--- src/rtl/uart_pkg.sv ---
// Shared UART constants: baud select width, the rate table and a ceil-log2 helper.
package uart_pkg;

  localparam int BAUD_SEL_W = 3;
  localparam int MAX_BAUD   = 115200;

  // Rate table indexed by baud_select
  function automatic logic [31:0] baud_rate(input logic [BAUD_SEL_W-1:0] sel);
    logic [31:0] rate;
    case (sel)
      3'd0:    rate = 32'd300;
      3'd1:    rate = 32'd1200;
      3'd2:    rate = 32'd4800;
      3'd3:    rate = 32'd9600;
      3'd4:    rate = 32'd19200;
      3'd5:    rate = 32'd38400;
      3'd6:    rate = 32'd57600;
      default: rate = 32'd115200;
    endcase
    return rate;
  endfunction

  // Ceiling log2, minimum result 1 so a width derived from it is never zero
  function automatic int clog2(input int value);
    int r;
    r = 1;
    for (int i = 1; i < 31; i++) begin
      if ((1 << i) < value) r = i + 1;
    end
    return r;
  endfunction

endpackage

--- src/rtl/baud_gen_frac_if.sv ---
// Control and tick bundle between the baud generator and its UART consumers.
interface baud_gen_frac_if #(
  parameter int IDX_W = 4
);
  import uart_pkg::*;

  logic                  en;
  logic [BAUD_SEL_W-1:0] baud_select;
  logic                  align;
  logic                  sample_ENABLE;
  logic                  tx_ENABLE;
  logic                  mid_ENABLE;
  logic [IDX_W-1:0]      sample_idx;
  logic                  baud_changed;

  // Controller side: drives rate/enable/align, consumes ticks
  modport master (
    output en, baud_select, align,
    input  sample_ENABLE, tx_ENABLE, mid_ENABLE, sample_idx, baud_changed
  );

  // Generator side
  modport slave (
    input  en, baud_select, align,
    output sample_ENABLE, tx_ENABLE, mid_ENABLE, sample_idx, baud_changed
  );

endinterface

--- src/rtl/baud_gen_frac_div.sv ---
// Bresenham fractional divider: adds STEP every enabled cycle and wraps at CLK_HZ.
// tick is combinational and marks the cycle in which the accumulator wraps.
module frac_tick_div #(
  parameter int CLK_HZ = 100_000_000,
  parameter int ACC_W  = 32
) (
  input  logic             clk,
  input  logic             reset,
  input  logic             en,
  input  logic             clear,
  input  logic [ACC_W-1:0] step,
  output logic             tick
);

  localparam logic [ACC_W:0] MODULUS = (ACC_W+1)'(CLK_HZ);

  logic [ACC_W-1:0] acc_q;
  logic [ACC_W-1:0] acc_d;
  logic [ACC_W:0]   sum;

  // Next accumulator value: clear wins, then add-and-wrap when enabled
  always_comb begin
    sum   = {1'b0, acc_q} + {1'b0, step};
    acc_d = acc_q;
    tick  = 1'b0;
    if (clear) begin
      acc_d = '0;
    end else if (en) begin
      if (sum >= MODULUS) begin
        acc_d = ACC_W'(sum - MODULUS);
        tick  = 1'b1;
      end else begin
        acc_d = sum[ACC_W-1:0];
      end
    end
  end

  // Accumulator register
  always_ff @(posedge clk) begin
    if (reset) acc_q <= '0;
    else       acc_q <= acc_d;
  end

endmodule

--- src/rtl/baud_gen_frac.sv ---
// Fractional UART baud generator: oversample tick, bit tick and mid-bit tick,
// with runtime rate change and start-bit re-alignment.
module baud_gen_frac
  import uart_pkg::*;
#(
  parameter int CLK_HZ     = 100_000_000,
  parameter int OVERSAMPLE = 16,
  parameter int ACC_W      = 32
) (
  input  logic           clk,
  input  logic           reset,
  baud_gen_frac_if.slave bus
);

  localparam int IDX_W = clog2(OVERSAMPLE);
  localparam logic [IDX_W-1:0] IDX_LAST = IDX_W'(OVERSAMPLE - 1);
  localparam logic [IDX_W-1:0] IDX_MID  = IDX_W'(OVERSAMPLE / 2 - 1);

  // Parameter sanity checks at elaboration
  if (OVERSAMPLE < 4 || (OVERSAMPLE & (OVERSAMPLE - 1)) != 0) begin : g_bad_os
    $error("baud_gen_frac: OVERSAMPLE must be a power of 2 and >= 4");
  end
  if (longint'(MAX_BAUD) * longint'(OVERSAMPLE) > longint'(CLK_HZ) / 2) begin : g_bad_rate
    $error("baud_gen_frac: 115200*OVERSAMPLE exceeds CLK_HZ/2");
  end
  if (ACC_W < 62 && (longint'(2) * longint'(CLK_HZ) >= (longint'(1) << ACC_W))) begin : g_bad_accw
    $error("baud_gen_frac: ACC_W too narrow to hold 2*CLK_HZ");
  end

  logic [BAUD_SEL_W-1:0] sel_q, sel_d;
  logic [IDX_W-1:0]      idx_q, idx_d;
  logic                  sample_q, sample_d;
  logic                  tx_q, tx_d;
  logic                  mid_q, mid_d;
  logic                  changed_q, changed_d;

  logic                  baud_change;
  logic                  restart;
  logic                  wrap;
  logic [ACC_W-1:0]      step;

  assign step        = ACC_W'(baud_rate(sel_q) * 32'(OVERSAMPLE));
  assign baud_change = (bus.baud_select != sel_q);
  // A simultaneous align is absorbed by the rate change: one clear either way
  assign restart     = baud_change | bus.align;

  frac_tick_div #(
    .CLK_HZ (CLK_HZ),
    .ACC_W  (ACC_W)
  ) u_div (
    .clk   (clk),
    .reset (reset),
    .en    (bus.en),
    .clear (restart),
    .step  (step),
    .tick  (wrap)
  );

  // Next-state: rate capture, phase counter and tick decode
  always_comb begin
    sel_d     = sel_q;
    idx_d     = idx_q;
    sample_d  = 1'b0;
    tx_d      = 1'b0;
    mid_d     = 1'b0;
    changed_d = baud_change;
    if (baud_change) sel_d = bus.baud_select;
    if (restart) begin
      idx_d = '0;
    end else if (wrap) begin
      sample_d = 1'b1;
      tx_d     = (idx_q == IDX_LAST);
      mid_d    = (idx_q == IDX_MID);
      idx_d    = (idx_q == IDX_LAST) ? '0 : idx_q + IDX_W'(1);
    end
  end

  // State and output registers; reset adopts the current select without flagging a change
  always_ff @(posedge clk) begin
    if (reset) begin
      sel_q     <= bus.baud_select;
      idx_q     <= '0;
      sample_q  <= 1'b0;
      tx_q      <= 1'b0;
      mid_q     <= 1'b0;
      changed_q <= 1'b0;
    end else begin
      sel_q     <= sel_d;
      idx_q     <= idx_d;
      sample_q  <= sample_d;
      tx_q      <= tx_d;
      mid_q     <= mid_d;
      changed_q <= changed_d;
    end
  end

  assign bus.sample_ENABLE = sample_q;
  assign bus.tx_ENABLE     = tx_q;
  assign bus.mid_ENABLE    = mid_q;
  assign bus.sample_idx    = idx_q;
  assign bus.baud_changed  = changed_q;

endmodule

--- src/flat_wrapper.sv ---
// flat-port wrapper written by rule: the top's interface ports become plain ports
module baud_gen_frac_flat import uart_pkg::*;
#(
  parameter int CLK_HZ     = 100_000_000,
  parameter int OVERSAMPLE = 16,
  parameter int ACC_W      = 32
)
  (clk, reset, bus_en, bus_baud_select, bus_align, bus_sample_ENABLE, bus_tx_ENABLE, bus_mid_ENABLE, bus_sample_idx, bus_baud_changed);
  baud_gen_frac_if #(.IDX_W(4)) bus_i ();
  input  logic clk;
  input  logic reset;
  input wire logic [$bits(bus_i.en)-1:0] bus_en;
  input wire logic [$bits(bus_i.baud_select)-1:0] bus_baud_select;
  input wire logic [$bits(bus_i.align)-1:0] bus_align;
  output wire logic [$bits(bus_i.sample_ENABLE)-1:0] bus_sample_ENABLE;
  output wire logic [$bits(bus_i.tx_ENABLE)-1:0] bus_tx_ENABLE;
  output wire logic [$bits(bus_i.mid_ENABLE)-1:0] bus_mid_ENABLE;
  output wire logic [$bits(bus_i.sample_idx)-1:0] bus_sample_idx;
  output wire logic [$bits(bus_i.baud_changed)-1:0] bus_baud_changed;
  assign bus_i.en = bus_en;
  assign bus_i.baud_select = bus_baud_select;
  assign bus_i.align = bus_align;
  assign bus_sample_ENABLE = bus_i.sample_ENABLE;
  assign bus_tx_ENABLE = bus_i.tx_ENABLE;
  assign bus_mid_ENABLE = bus_i.mid_ENABLE;
  assign bus_sample_idx = bus_i.sample_idx;
  assign bus_baud_changed = bus_i.baud_changed;
  baud_gen_frac #(.CLK_HZ(CLK_HZ), .OVERSAMPLE(OVERSAMPLE), .ACC_W(ACC_W)) u_core (.clk(clk), .reset(reset), .bus(bus_i));
endmodule
--- config.mk ---
export PLATFORM = asap7
export DESIGN_NAME = baud_gen_frac_flat
export DESIGN_NICKNAME = d
export VERILOG_FILES = /design/src/rtl/uart_pkg.sv /design/src/rtl/baud_gen_frac_if.sv /design/src/rtl/baud_gen_frac_div.sv /design/src/rtl/baud_gen_frac.sv /design/src/flat_wrapper.sv
export SDC_FILE = /design/constraint.sdc
export NUM_CORES = 1
export LEC_CHECK = 0
export CORE_MARGIN = 2
export CORE_UTILIZATION = 26
export CORNER = WC
export CTS_CLUSTER_DIAMETER = 10
export DETAILED_ROUTE_END_ITERATION = 12
export DONT_BUFFER_PORTS = 1
export PLACE_DENSITY = 0.41
export REMOVE_ABC_BUFFERS = 1
export SLEW_MARGIN = 20
export SYNTH_ARGS = -nofsm -noshare
export SYNTH_HDL_FRONTEND = slang
export SYNTH_HIERARCHICAL = 1
export SYNTH_MINIMUM_KEEP_SIZE = 0
export SYNTH_SLANG_ARGS = --single-unit
--- constraint.sdc ---
# times in ps, capacitances in fF
create_clock -name clk -period 1080 [get_ports clk]
set_input_delay 54 -clock clk [delete_from_list [all_inputs] [get_ports clk]]
set_output_delay 54 -clock clk [all_outputs]
set_load 2 [all_outputs]
### Word level (Yosys, flattened, before mapping)

Cells that the tools add are included.

* register bits: 43
* bits of input ports: 7
* output and inout port bits: 8
* word-level logic and storage cells: 35

* add/sub/neg operators: 3
* $lt $le $gt $ge: 1
* equality and inequality tests: 9
* mux-type cells: 9
* bitwise logic cells: 2
* reduce and logical (&&, ||, !) cells: 4

Operator list (number)
* $pmux W17 S7: 1
* $add A32 B21 Y33: 1
* $ge A33 B27 Y1 const B: 1
* $mux W32: 1
* $sub A32 B27 Y32 const B: 1
* $eq A3 B3 Y1 const B: 3
* $eq A3 B2 Y1 const B: 2
* $mux W3: 2
* $add A4 B1 Y4 const B: 1
* $eq A4 B3 Y1 const B: 1
* $eq A4 B4 Y1 const B: 1
* $mux W1: 4
* $mux W4: 1
* $eq A3 B1 Y1 const B: 1
* $logic_not A3 Y1: 1
* $ne A3 B3 Y1: 1
* $reduce_or A3 Y1: 1
* $reduce_bool A2 Y1: 1
* $reduce_or A2 Y1: 1
* $not A1 Y1: 1
* $or A1 B1 Y1: 1

### Longest topological paths before layout

Gate-level depths: netlist of run 1.

* depth in word-level cells: 9
* depth in mapped cells: 22
* gate-level depth less buffers: 19

### Modules after synthesis

Netlist of run 1, hierarchy kept.

Modules (own cells, without submodules)
* frac_tick_div: instances 1, cells an instance 572, area an instance 67.505 um^2, sequential area each 9.331 um^2
* baud_gen_frac: instances 1, cells an instance 75, area an instance 9.098 um^2, sequential area each 3.208 um^2

### Least setup slack after synthesis of run 1

OpenSTA, ideal clock, no wires.

* kind: flip-flop to flip-flop
* start: reg u_core.sel_q[0]
* end: reg u_core.idx_q[3], in the netlist u_core/bus.sample_idx[3]
* library setup time: 8.2 ps
* data arrival time: 987.9 ps
* required time: 1071.8 ps
* setup slack: 84.0 ps
* cell stages (with the launch flop): 23
* path buffers: 3
* period minus slack after synthesis: 996.0 ps
* cells stage by stage: DFFHQNx1 > BUFx6f > XOR2x2 > AND2x2 > AO21x1 > XNOR2x2 > AND2x4 > AND2x2 > OAI21x1 > OA211x2 > OA211x2 > XOR2x2 > OA211x2 > OA211x2 > BUFx4f > AND2x2 > AND2x2 > OR3x1 > INVx1 > BUFx2 > INVx1 > OR5x1 > AND3x2

* longest elaborated chain between the ends: 7
* elaborated cells on any way between the ends: 16
* classes of those cells: 1 x add/sub; 1 x order compare; 7 x eq/ne; 4 x mux; 1 x bitwise; 2 x reduce/logical

RTL lines
* start: declaration: RTL line baud_gen_frac.sv:30 `logic [BAUD_SEL_W-1:0] sel_q, sel_d;`
* start signal: assignment: RTL line baud_gen_frac.sv:81 `sel_q <= bus.baud_select;`
* start signal: assignment: RTL line baud_gen_frac.sv:88 `sel_q <= sel_d;`
* $eq A3 B3 Y1 (tied with other cells): RTL line uart_pkg.sv:10 `case (sel)`
* $pmux W17 S7 (*): RTL line uart_pkg.sv:10
* named net u_core.step[17]: RTL line baud_gen_frac.sv:40 `logic [ACC_W-1:0] step;`
* $add A32 B21 Y33 (*): RTL line baud_gen_frac_div.sv:23 `sum = {1'b0, acc_q} + {1'b0, step};`
* $ge A33 B27 Y1 (*): RTL line baud_gen_frac_div.sv:29 `if (sum >= MODULUS) begin`
* $mux W1 (*): RTL line baud_gen_frac_div.sv:29
* $mux W1 (*): RTL line baud_gen_frac_div.sv:28 `end else if (en) begin`
* $mux W1 (*): RTL line baud_gen_frac_div.sv:26 `if (clear) begin`
* named net u_core.wrap: RTL line baud_gen_frac.sv:39 `logic wrap;`
* end signal: assignment: RTL line baud_gen_frac.sv:89 `idx_q <= idx_d;`
* end: declaration: RTL line baud_gen_frac.sv:31 `logic [IDX_W-1:0] idx_q, idx_d;`

The timed path passes the listed nets; every way through them passes the cells marked *.
A chain may end at the register's enable or synchronous reset.

### Worst setup path in the final report of run 1

Same ends and word-level chain as after synthesis.

==> results of run 1 <==
sequential cells by signal (all words and copies together) (netlist names):
name	flops
u_core/bus.tx_ENABLE	1
u_core/bus.mid_ENABLE	1
u_core/u_div/acc_q	32
u_core/bus.sample_idx	4
u_core/sel_q	3
u_core/bus.sample_ENABLE	1
u_core/bus.baud_changed	1
power by group:
group,switching (mW),internal [mW]
logic,0.0164,0.0153
clock network,0.0136,0.0110
registers,0.000540,0.0374
layer usage:
metal	global-route usage [%]	vias up
M1	-	2302
M6	0	0
M4	0.8224	21
M5	0.8851	2
M7	0	-
M3	10.83	190
M2	12.30	3280
what timing repair did:
action,in CTS,in global routing
hold buffers,15,1
hold endpoints to repair,14,1
endpoints found under the setup margin,0,1
resized for setup,0,1
cells in the final DEF (no fill, tap or decap), types with 6 or more instances in the layout:
| master | n |
|---|---|
| AND2x2_ASAP7_75t_R | 81 |
| INVx1_ASAP7_75t_R | 64 |
| TIELOx1_ASAP7_75t_R | 62 |
| OA21x2_ASAP7_75t_R | 51 |
| XNOR2x2_ASAP7_75t_R | 48 |
| AO21x1_ASAP7_75t_R | 46 |
| DFFHQNx1_ASAP7_75t_R | 42 |
| AND3x1_ASAP7_75t_R | 37 |
| BUFx2_ASAP7_75t_R | 27 |
| OA211x2_ASAP7_75t_R | 25 |
| NAND2x1_ASAP7_75t_R | 21 |
| XOR2x2_ASAP7_75t_R | 20 |
| OR2x2_ASAP7_75t_R | 18 |
| MAJx2_ASAP7_75t_R | 17 |
| NOR2x1_ASAP7_75t_R | 16 |
| OR3x1_ASAP7_75t_R | 15 |
| AOI21x1_ASAP7_75t_R | 15 |
| AOI211x1_ASAP7_75t_R | 11 |
| XNOR2x1_ASAP7_75t_R | 10 |
| OR4x1_ASAP7_75t_R | 9 |
| OAI21x1_ASAP7_75t_R | 9 |
| NOR3x1_ASAP7_75t_R | 7 |
| AO22x1_ASAP7_75t_R | 6 |
per-stage QoR:
step | utilization, % | hold slack [ps]
floorplan | - | 37.98
global placement | 28.49 | 38.32
detailed placement | 28.49 | 38.25
CTS | 29.18 | 0.3816
global route | 29.21 | 0.3126
finish | 29.21 | 0.1127
kinds of logic (layout without fill, tap and decap cells):
kind of cell             after synthesis  after routing  share of synthesized area [%]
AND/OR/NAND/NOR                      221            221                          27.10
AO/OA/AOI/OAI                        193            193                          29.54
buffers and inverters                 91            101                          6.776
XOR/XNOR                              80             80                          16.98
flip-flops                            43             43                          16.37
adder cells (fa/ha/maj)               18             18                          3.179
other                                  1             62                        0.05710
how the worst min path moves through the flow:
stage	slack (ps)	end
detailed placement	38	u_core/sel_q[2]
CTS	0.4	u_core/u_div/acc_q[29]
global route	0.3	u_core/u_div/acc_q[29]
floorplan	38	u_core/sel_q[0]
global placement	38	u_core/sel_q[1]
finish	0.1	u_core/u_div/acc_q[29]
cell type report:
type | instances | share of cell area (%)
inverters | 68 | 3.635
clock buffers | 8 | 1.031
flip-flops and latches | 43 | 15.05
multi-input cells | 512 | 70.52
well taps | 124 | 4.334
tie cells | 62 | 3.251
repair buffers | 25 | 2.185
==> impl_metrics.toml, run 1 <==
[run_status]
status = "completed"

[route]
drt-m2-wl_um = 856
detail-route-antenna-nets = 0
wl_m4_um = 93
num_vias = 5795
wirelength_um = 1961
dr.pass1.iters = 4
via_per_inst = 6.882
drt_iter0_drc = 146
post_route_drc_violation_count = 0
dr_wl_m3_um = 984
post_drt_wl_per_cell_um = 2.329

[synthesis]
yosysMostFrequentCell = "AND2x2_ASAP7_75t_R"
seq_area_frac_synth_pct = 16.37
yosys-top-cells-area = "DFFHQNx1_ASAP7_75t_R (16%), XNOR2x2_ASAP7_75t_R (10%), AND2x2_ASAP7_75t_R (9.3%)"
synth_top_flop_cell = "DFFHQNx1_ASAP7_75t_R"
yosys_warnings = 34
synthArstFlopShare_pct = 0
synth.cells.most_frequent = "AND2x2_ASAP7_75t_R (81), INVx1_ASAP7_75t_R (64), OA21x2_ASAP7_75t_R (51)"
avgSynthCellArea_sq_um = 0.1184
yosysTopAreaCell = "DFFHQNx1_ASAP7_75t_R"
synth.top_cell.area_share_pct = 16.37
number_of_cells_produced_by_synthesis = 647
synth_seq_cells = 43
synth_area_sq_um = 76.60
netlist-cell-type-count = 46

[worst_setup_path]
path_cells = "XOR2x2 -> AND2x2 -> AO21x1 -> XNOR2x2 -> AND2x4 -> AND2x2 -> OAI21x1 -> OA211x2 -> XOR2x2 -> OR3x1 -> OR4x1 -> AND2x2 -> OR4x1 -> AND2x2 -> OR3x1 -> INVx1 -> INVx1 -> OR5x1 -> AND3x2"
worstSetupEndpointType = "register"
crit-reg2reg-capture = "u_core/bus.sample_idx[3]"
worst_r2r_startpoint = "u_core/sel_q[0]"
worst_path_dominant_cell_family = "simple AND/OR/NAND/NOR gates"
crit_required_ps = 1168
worst-endpoint-arrival_ps = 1135
crit_path_frequent_cell = "AND2x2_ASAP7_75t_R"
critical_path.slowest_cell = "DFFHQNx2_ASAP7_75t_R"
setup.reg_to_reg.worst_slack_ps = 33
rr_worst_depth = 19
path_max_fanout = 9
worstSetupPathType = "register to register"
timing.critical_path.from_type = "register"
critical_path_depth = 19
cp-endpoint = "u_core/bus.sample_idx[3]"
critical_path.n_buffers_inverters = 2
critical-path-max-stage-delay_ps = 130
worstSetupStartpoint = "u_core/sel_q[0]"

[placed_design]
post-place-cells = 818
finalWeightedCongestion = 0.5722
placement.setup.worst_slack_ps = 38.19
dpl-instance-area_sq_um = 81.39
post-dp-hpwl_um = 1535
io_buffer_count = 0

[global_routing]
largest_net_degree_at_the_start_of_global_routing = 28
grt_pass1_vias = 5249
overflow = 0
groute.usage.overall_pct = 5.177
global_route_wire_length_before_repair_um = 2934

[clock_tree]
cts_tree = "built"
worst_skew_pair.late_latency_ps = 88
num_clock_sinks = 43
ctsRootBufferMaster = "BUFx4_ASAP7_75t_R"
clkSlewWorstSetupHoldPaths_ps = 44
max-clock-path-buffers = 2
cts_made_buffers = 5
cts_max_level = 2
post-cts-setup-buffer-count = 0

[cells_and_area]
drive_gt1_share_pct = 44.99
area_used_by_multi_input_combinational_logic_sq_um = 58.83
layout-area-overhead-vs-synth_pct = 8.908
num_antenna_cells = 0
fin_area_sq_um = 83.43
num-fill-cells = 1366
num-nets-final = 725
finalNonFillerCells = 842
area_of_all_sequential_standard_cells_sq_um = 12.55

[die]
design.core.area_sq_um = 285.7
fp-row-count = 62
die_area_sq_um = 447.9
initial_core_util_pct = 26.82
ios = 15
die_w_um = 21.16
die_y_um = 21.16

[timing]
relSlewSlack_pct = 44.50
finalSetupViolCount = 0
post-route-min-period_ps = 1047
drv_slew = 0
fin_tns_setup_ps = 0
fin_skew_ps = 7.202
worstMarginPinSlew_ps = 177.6
finalHoldViolCount = 0
unrepaired_setup_endpoints_after_global_routing = "false"
layout_setup_ws_ps = 33.30
post-route-period-util_pct = 96.92
timing.fmax_mhz = 955.4

[min_path]
hold_path_startpoint = "reset"
hold-path-cell-count = 2
hold_class = "primary input to register"

[pwr]
max-vdd-ir-drop_uv = 396.7
leakage_nw = 1056
design_power_total_mw = 0.09539
total_power_divided_by_cell_area_nw_per_um2 = 1143

[flow_run]
timing.max_cap.violations = 0
(Power assumes the default switching activity.)
==> run 2: changes to the inputs <==
Settings changed: GPL_ROUTABILITY_DRIVEN from default to 0, REMOVE_ABC_BUFFERS 1 to default.
==> run 2 against run 1 <==
Against the previous run:
- utilization barely moved
- via count fell by 0.52%
- routed wire length rose by 2.0%
- cell count did not move
- clock-buffer cell count fell by 1
- worst hold slack improved by 11 ps
- critical path depth fell by 1
- power rose by 1.1%
- die area did not move
==> impl_metrics.toml, run 2 (synthesis gave the netlist of run 1 again) <==
[run_status]
status = "completed"

[route]
via_per_inst = 6.847
post_route_drc_violation_count = 0
detail-route-antenna-nets = 0
drt_iter0_drc = 104
drt-m2-wl_um = 876
post_drt_wl_per_cell_um = 2.375
wirelength_um = 2000
wl_m4_um = 87
num_vias = 5765
top_signal_layer_used = "M5"
dr.pass1.iters = 4
dr_wl_m3_um = 1005

[clock_tree]
cts_tree = "built"
worst_skew_pair.late_latency_ps = 88
cts_max_level = 2
cts_made_buffers = 5
num_clock_sinks = 43
ctsRootBufferMaster = "BUFx4_ASAP7_75t_R"
max-clock-path-buffers = 2
clkSlewWorstSetupHoldPaths_ps = 44

[pwr]
total_power_divided_by_cell_area_nw_per_um2 = 1156
switching_share_pct = 32.55
seq_power_share_pct = 39.5
leakage_nw = 1056
combinationalPowerShare_pct = 34.2
max-vdd-ir-drop_uv = 286.6
power_switching_mw = 0.03140
p_int_mw = 0.06402
clockPowerShare_pct = 26.3

[cells_and_area]
num-fill-cells = 1376
largest_register_ffs = 32
finalNonFillerCells = 842
layout-area-overhead-vs-synth_pct = 8.965
area_of_all_sequential_standard_cells_sq_um = 12.55
mostFrequentLayoutCell = "AND2x2_ASAP7_75t_R"
mostFrequentLayoutCells = "AND2x2_ASAP7_75t_R (81), INVx1_ASAP7_75t_R (64), TIELOx1_ASAP7_75t_R (62), OA21x2_ASAP7_75t_R (51), XNOR2x2_ASAP7_75t_R (48)"
drive_gt1_share_pct = 44.99
num_antenna_cells = 0
area_used_by_multi_input_combinational_logic_sq_um = 58.83
largest_register = "u_core/u_div/acc_q"
num-nets-final = 725
fin_area_sq_um = 83.47

[worst_setup_path]
path_max_fanout = 9
timing.critical_path.from_type = "register"
worstSetupPathType = "register to register"
worstSetupStartpoint = "u_core/sel_q[0]"
crit_required_ps = 1148
worstSetupEndpointType = "register"
worst_r2r_startpoint = "u_core/sel_q[0]"
rr_worst_depth = 18
worst-endpoint-arrival_ps = 1110

[timing]
timing.fmax_mhz = 959.6
finalSetupViolCount = 0
fin_skew_ps = 6.174
worstMarginPinSlew_ps = 179.4
finalHoldViolCount = 0
unrepaired_setup_endpoints_after_global_routing = "false"
post-route-min-period_ps = 1042
relSlewSlack_pct = 43.95
fin_tns_setup_ps = 0
drv_slew = 0
post-route-period-util_pct = 96.49

[die]
die_w_um = 21.16
ios = 15
die_area_sq_um = 447.9
fp-row-count = 62
die_y_um = 21.16
design.core.area_sq_um = 285.7
initial_core_util_pct = 26.82

[global_routing]
global_route_wire_length_before_repair_um = 2978
overflow = 0
groute.usage.overall_pct = 5.309
largest_net_degree_at_the_start_of_global_routing = 28
grt_pass1_vias = 5289

[placed_design]
post-dp-hpwl_um = 1554
io_buffer_count = 0
dpl-instance-area_sq_um = 81.31
post-place-cells = 817

[min_path]
hold_class = "primary input to register"
hold-path-cell-count = 2
hold_path_startpoint = "bus_en"

[flow_run]
timing.max_cap.violations = 0
-- run 2: cell types whose count changed in the layout (fill, tap and decap cells not counted) --
cell	delta
BUFx2_ASAP7_75t_R	-2
BUFx4f_ASAP7_75t_R	+1
INVx3_ASAP7_75t_R	+1
-- run 2: worst paths after layout --
path,endpoint,slack (ps)
setup / recovery,u_core/bus.mid_ENABLE,38
setup reg to reg,u_core/bus.mid_ENABLE,38
hold reg to reg,u_core/bus.mid_ENABLE,95
hold / removal,u_core/u_div/acc_q[24],11
-- run 2: metal layers --
layer  vias up  track usage [%]
M7           -                0
M6           0                0
M5           0           0.9117
M4          25           0.7453
M3         187            11.06
M2        3253            12.76
M1        2300                -
-- run 2: repair_timing --
action,CTS,global route
hold buffers,14,2
resized for setup,0,1
setup endpoints to repair,0,1
setup buffers,0,1
endpoints found under the hold margin,15,2
-- run 2: through the flow --
| step | hold WS [ps] | util (%) | power, mW | setup WS (ps) |
|---|---|---|---|---|
| after CTS | 0.4181 | 29.14 | 0.09753 | 32.32 |
| final | 10.98 | 29.22 | 0.09648 | 37.86 |
| after global routing | 2.886 | 29.22 | 0.1008 | 7.574 |
| after global placement | 38.32 | 28.47 | 0.07113 | 45.79 |
| after floorplan | 49.35 | - | 0.06878 | 83.95 |
| after detailed placement | 38.31 | 28.47 | 0.07108 | 34.76 |
-- run 2: layout make-up --
cell class	count	share of cell area (%)
multi-input cells	512	70.48
flip-flops and latches	43	15.04
well taps	124	4.332
inverters	68	3.633
tie cells	62	3.249
repair buffers	25	2.183
clock buffers	7	0.9956
clock inverters	1	0.08734
-- run 2: power by group through the flow --
stage                     sequential (mW)  clock (mW)  combinational, mW
final                              0.0381      0.0254             0.0330
after global routing               0.0381      0.0280             0.0346
after floorplan                    0.0395           0             0.0293
after CTS                          0.0381      0.0266             0.0328
after global placement             0.0397           0             0.0314
after detailed placement           0.0397           0             0.0313
-- run 2: worst max-delay path, stage by stage (launching register included) --
cell,delay [ps]
DFFHQNx2_ASAP7_75t_R,129
XOR2x2_ASAP7_75t_R,56
AND2x2_ASAP7_75t_R,31
AO21x1_ASAP7_75t_R,54
XNOR2x2_ASAP7_75t_R,62
AND2x2_ASAP7_75t_R,38
AND2x2_ASAP7_75t_R,39
AND2x2_ASAP7_75t_R,37
OAI21x1_ASAP7_75t_R,26
NAND2x1_ASAP7_75t_R,39
AO21x1_ASAP7_75t_R,48
XNOR2x2_ASAP7_75t_R,63
OR4x1_ASAP7_75t_R,71
OR4x1_ASAP7_75t_R,78
AND2x2_ASAP7_75t_R,48
OR3x1_ASAP7_75t_R,46
INVx1_ASAP7_75t_R,50
AND3x1_ASAP7_75t_R,59
AND3x2_ASAP7_75t_R,43
==> run 3: changes to the inputs <==
==> constraint.sdc (replaced) <==
# times in ps, capacitances in fF
create_clock -name clk -period 1080 [get_ports clk]
set_input_delay 108 -clock clk [delete_from_list [all_inputs] [get_ports clk]]
set_output_delay 108 -clock clk [all_outputs]
set_load 2 [all_outputs]
==> run 3 against run 2 <==
Against the previous run:
- largest cell class unchanged
- cell count down 1.4%
- largest power group unchanged
- worst hold slack better by 5.8 ps
- sequential share of layout area up 0.16 points
- fmax about the same
==> impl_metrics.toml, run 3 (synthesis gave the netlist of run 1 again) <==
[die]
initial_core_util_pct = 26.82
fp-row-count = 62
die_y_um = 21.16
die_area_sq_um = 447.9
ios = 15
design.core.area_sq_um = 285.7
die_w_um = 21.16

[clock_tree]
num_clock_sinks = 43
cts_made_buffers = 5
max-clock-path-buffers = 2
worst_skew_pair.late_latency_ps = 88
clkSlewWorstSetupHoldPaths_ps = 43
ctsRootBufferMaster = "BUFx4_ASAP7_75t_R"
cts_max_level = 2
cts_tree = "built"

[pwr]
p_int_mw = 0.06355
seq_power_share_pct = 40.1
total_power_divided_by_cell_area_nw_per_um2 = 1152
switching_share_pct = 32.10
max-vdd-ir-drop_uv = 286.0
clockPowerShare_pct = 26.6
design_power_total_mw = 0.09513
combinationalPowerShare_pct = 33.4
leakage_nw = 1044
power_switching_mw = 0.03053

[route]
via_per_inst = 6.795
detail-route-antenna-nets = 0
wirelength_um = 1906
dr.pass1.iters = 3
drt_iter0_drc = 107
num_vias = 5640
post_drt_wl_per_cell_um = 2.296
post_route_drc_violation_count = 0

[timing]
post-route-min-period_ps = 1043
unrepaired_setup_endpoints_after_global_routing = "false"
fin_tns_setup_ps = 0
timing.fmax_mhz = 959.2
fin_skew_ps = 7.003
relSlewSlack_pct = 44.76
worstMarginPinSlew_ps = 176.8
finalSetupViolCount = 0
finalHoldViolCount = 0
drv_slew = 0
post-route-period-util_pct = 96.53
fin_hold_ws_ps = 16.75

[cells_and_area]
mostFrequentLayoutCells = "AND2x2_ASAP7_75t_R (81), INVx1_ASAP7_75t_R (64), TIELOx1_ASAP7_75t_R (62), OA21x2_ASAP7_75t_R (51), XNOR2x2_ASAP7_75t_R (48)"
largest_register_ffs = 32
area_of_all_sequential_standard_cells_sq_um = 12.55
num-fill-cells = 1372
num-nets-final = 713
area_used_by_multi_input_combinational_logic_sq_um = 58.83
mostFrequentLayoutCell = "AND2x2_ASAP7_75t_R"
largest_register = "u_core/u_div/acc_q"
layout-area-overhead-vs-synth_pct = 7.823
drive_gt1_share_pct = 44.05
num_antenna_cells = 0
finalNonFillerCells = 830

[worst_setup_path]
timing.critical_path.from_type = "register"
worstSetupPathType = "register to register"
path_max_fanout = 9
crit_required_ps = 1148
worstSetupStartpoint = "u_core/sel_q[0]"
worst_r2r_startpoint = "u_core/sel_q[0]"
worstSetupEndpointType = "register"
worst-endpoint-arrival_ps = 1110

[placed_design]
post-place-cells = 817
post-dp-hpwl_um = 1554
io_buffer_count = 0

[run_status]
status = "completed"

[global_routing]
groute.usage.overall_pct = 5.090
overflow = 0
grt_pass1_vias = 5241
global_route_wire_length_before_repair_um = 2881
largest_net_degree_at_the_start_of_global_routing = 40

[min_path]
hold_path_startpoint = "bus_baud_select[0]"
hold_class = "primary input to register"

[flow_run]
timing.max_cap.violations = 0
run 3: metrics by stage:
stage                     cell area [sq um]  utilization, %  setup WS (ps)
after floorplan                       79.27               -          83.95
after global placement                81.31           28.47          45.79
after detailed placement              81.31           28.47          34.76
after CTS                             82.44           28.86          32.32
after global routing                  82.60           28.91          7.265
final                                 82.60           28.91          37.45
run 3: critical path: stages (launching register included):
cell,delay (ps)
DFFHQNx2_ASAP7_75t_R,129
INVx1_ASAP7_75t_R,35
AND2x2_ASAP7_75t_R,38
AO21x1_ASAP7_75t_R,50
XNOR2x2_ASAP7_75t_R,78
AND2x2_ASAP7_75t_R,44
OA21x2_ASAP7_75t_R,30
OR3x1_ASAP7_75t_R,52
AND3x1_ASAP7_75t_R,28
AO21x1_ASAP7_75t_R,34
AOI211x1_ASAP7_75t_R,26
XNOR2x2_ASAP7_75t_R,76
OR4x1_ASAP7_75t_R,72
OR4x1_ASAP7_75t_R,78
AND2x2_ASAP7_75t_R,47
OR3x1_ASAP7_75t_R,46
INVx1_ASAP7_75t_R,50
AND3x1_ASAP7_75t_R,59
AND3x2_ASAP7_75t_R,43
run 3: routing by layer:
layer  up-vias  wire [um]  global-route usage [%]
M4          23         70                  0.7624
M3         154        950                   10.55
M2        3188        854                   12.18
M5           0         30                  0.9559
M7           -          0                       0
M1        2275          -                       -
M6           0          0                       0
run 3: path summary, 6_finish.rpt:
kind                                end  slack, ps  cells past startpoint
setup / recovery  u_core/bus.mid_ENABLE         37                     18
setup reg to reg  u_core/bus.mid_ENABLE         37                     18
hold / removal          u_core/sel_q[0]         17                      1
hold reg to reg   u_core/bus.mid_ENABLE         95                      1
run 3: layout make-up:
class | instances | area share (%)
multi-input combinational | 512 | 71.23
sequential | 43 | 15.20
tap | 124 | 4.378
inverter | 68 | 3.672
tie | 62 | 3.283
timing repair buffer | 13 | 1.147
clock buffer | 7 | 1.006
clock inverter | 1 | 0.08826
run 3: power by group through the flow:
| stage | sequential, mW | clock [mW] | combinational [mW] |
|---|---|---|---|
| after floorplan | 0.0395 | 0 | 0.0293 |
| after global placement | 0.0397 | 0 | 0.0314 |
| after detailed placement | 0.0397 | 0 | 0.0313 |
| after CTS | 0.0381 | 0.0266 | 0.0316 |
| after global routing | 0.0382 | 0.0280 | 0.0334 |
| final | 0.0381 | 0.0253 | 0.0317 |
run 3: repair_timing:
action | CTS | global route
endpoints found under the setup margin | 0 | 1
endpoints found under the hold margin | 3 | 1
setup buffers | 0 | 1
hold buffers | 3 | 1
resized for setup | 0 | 1
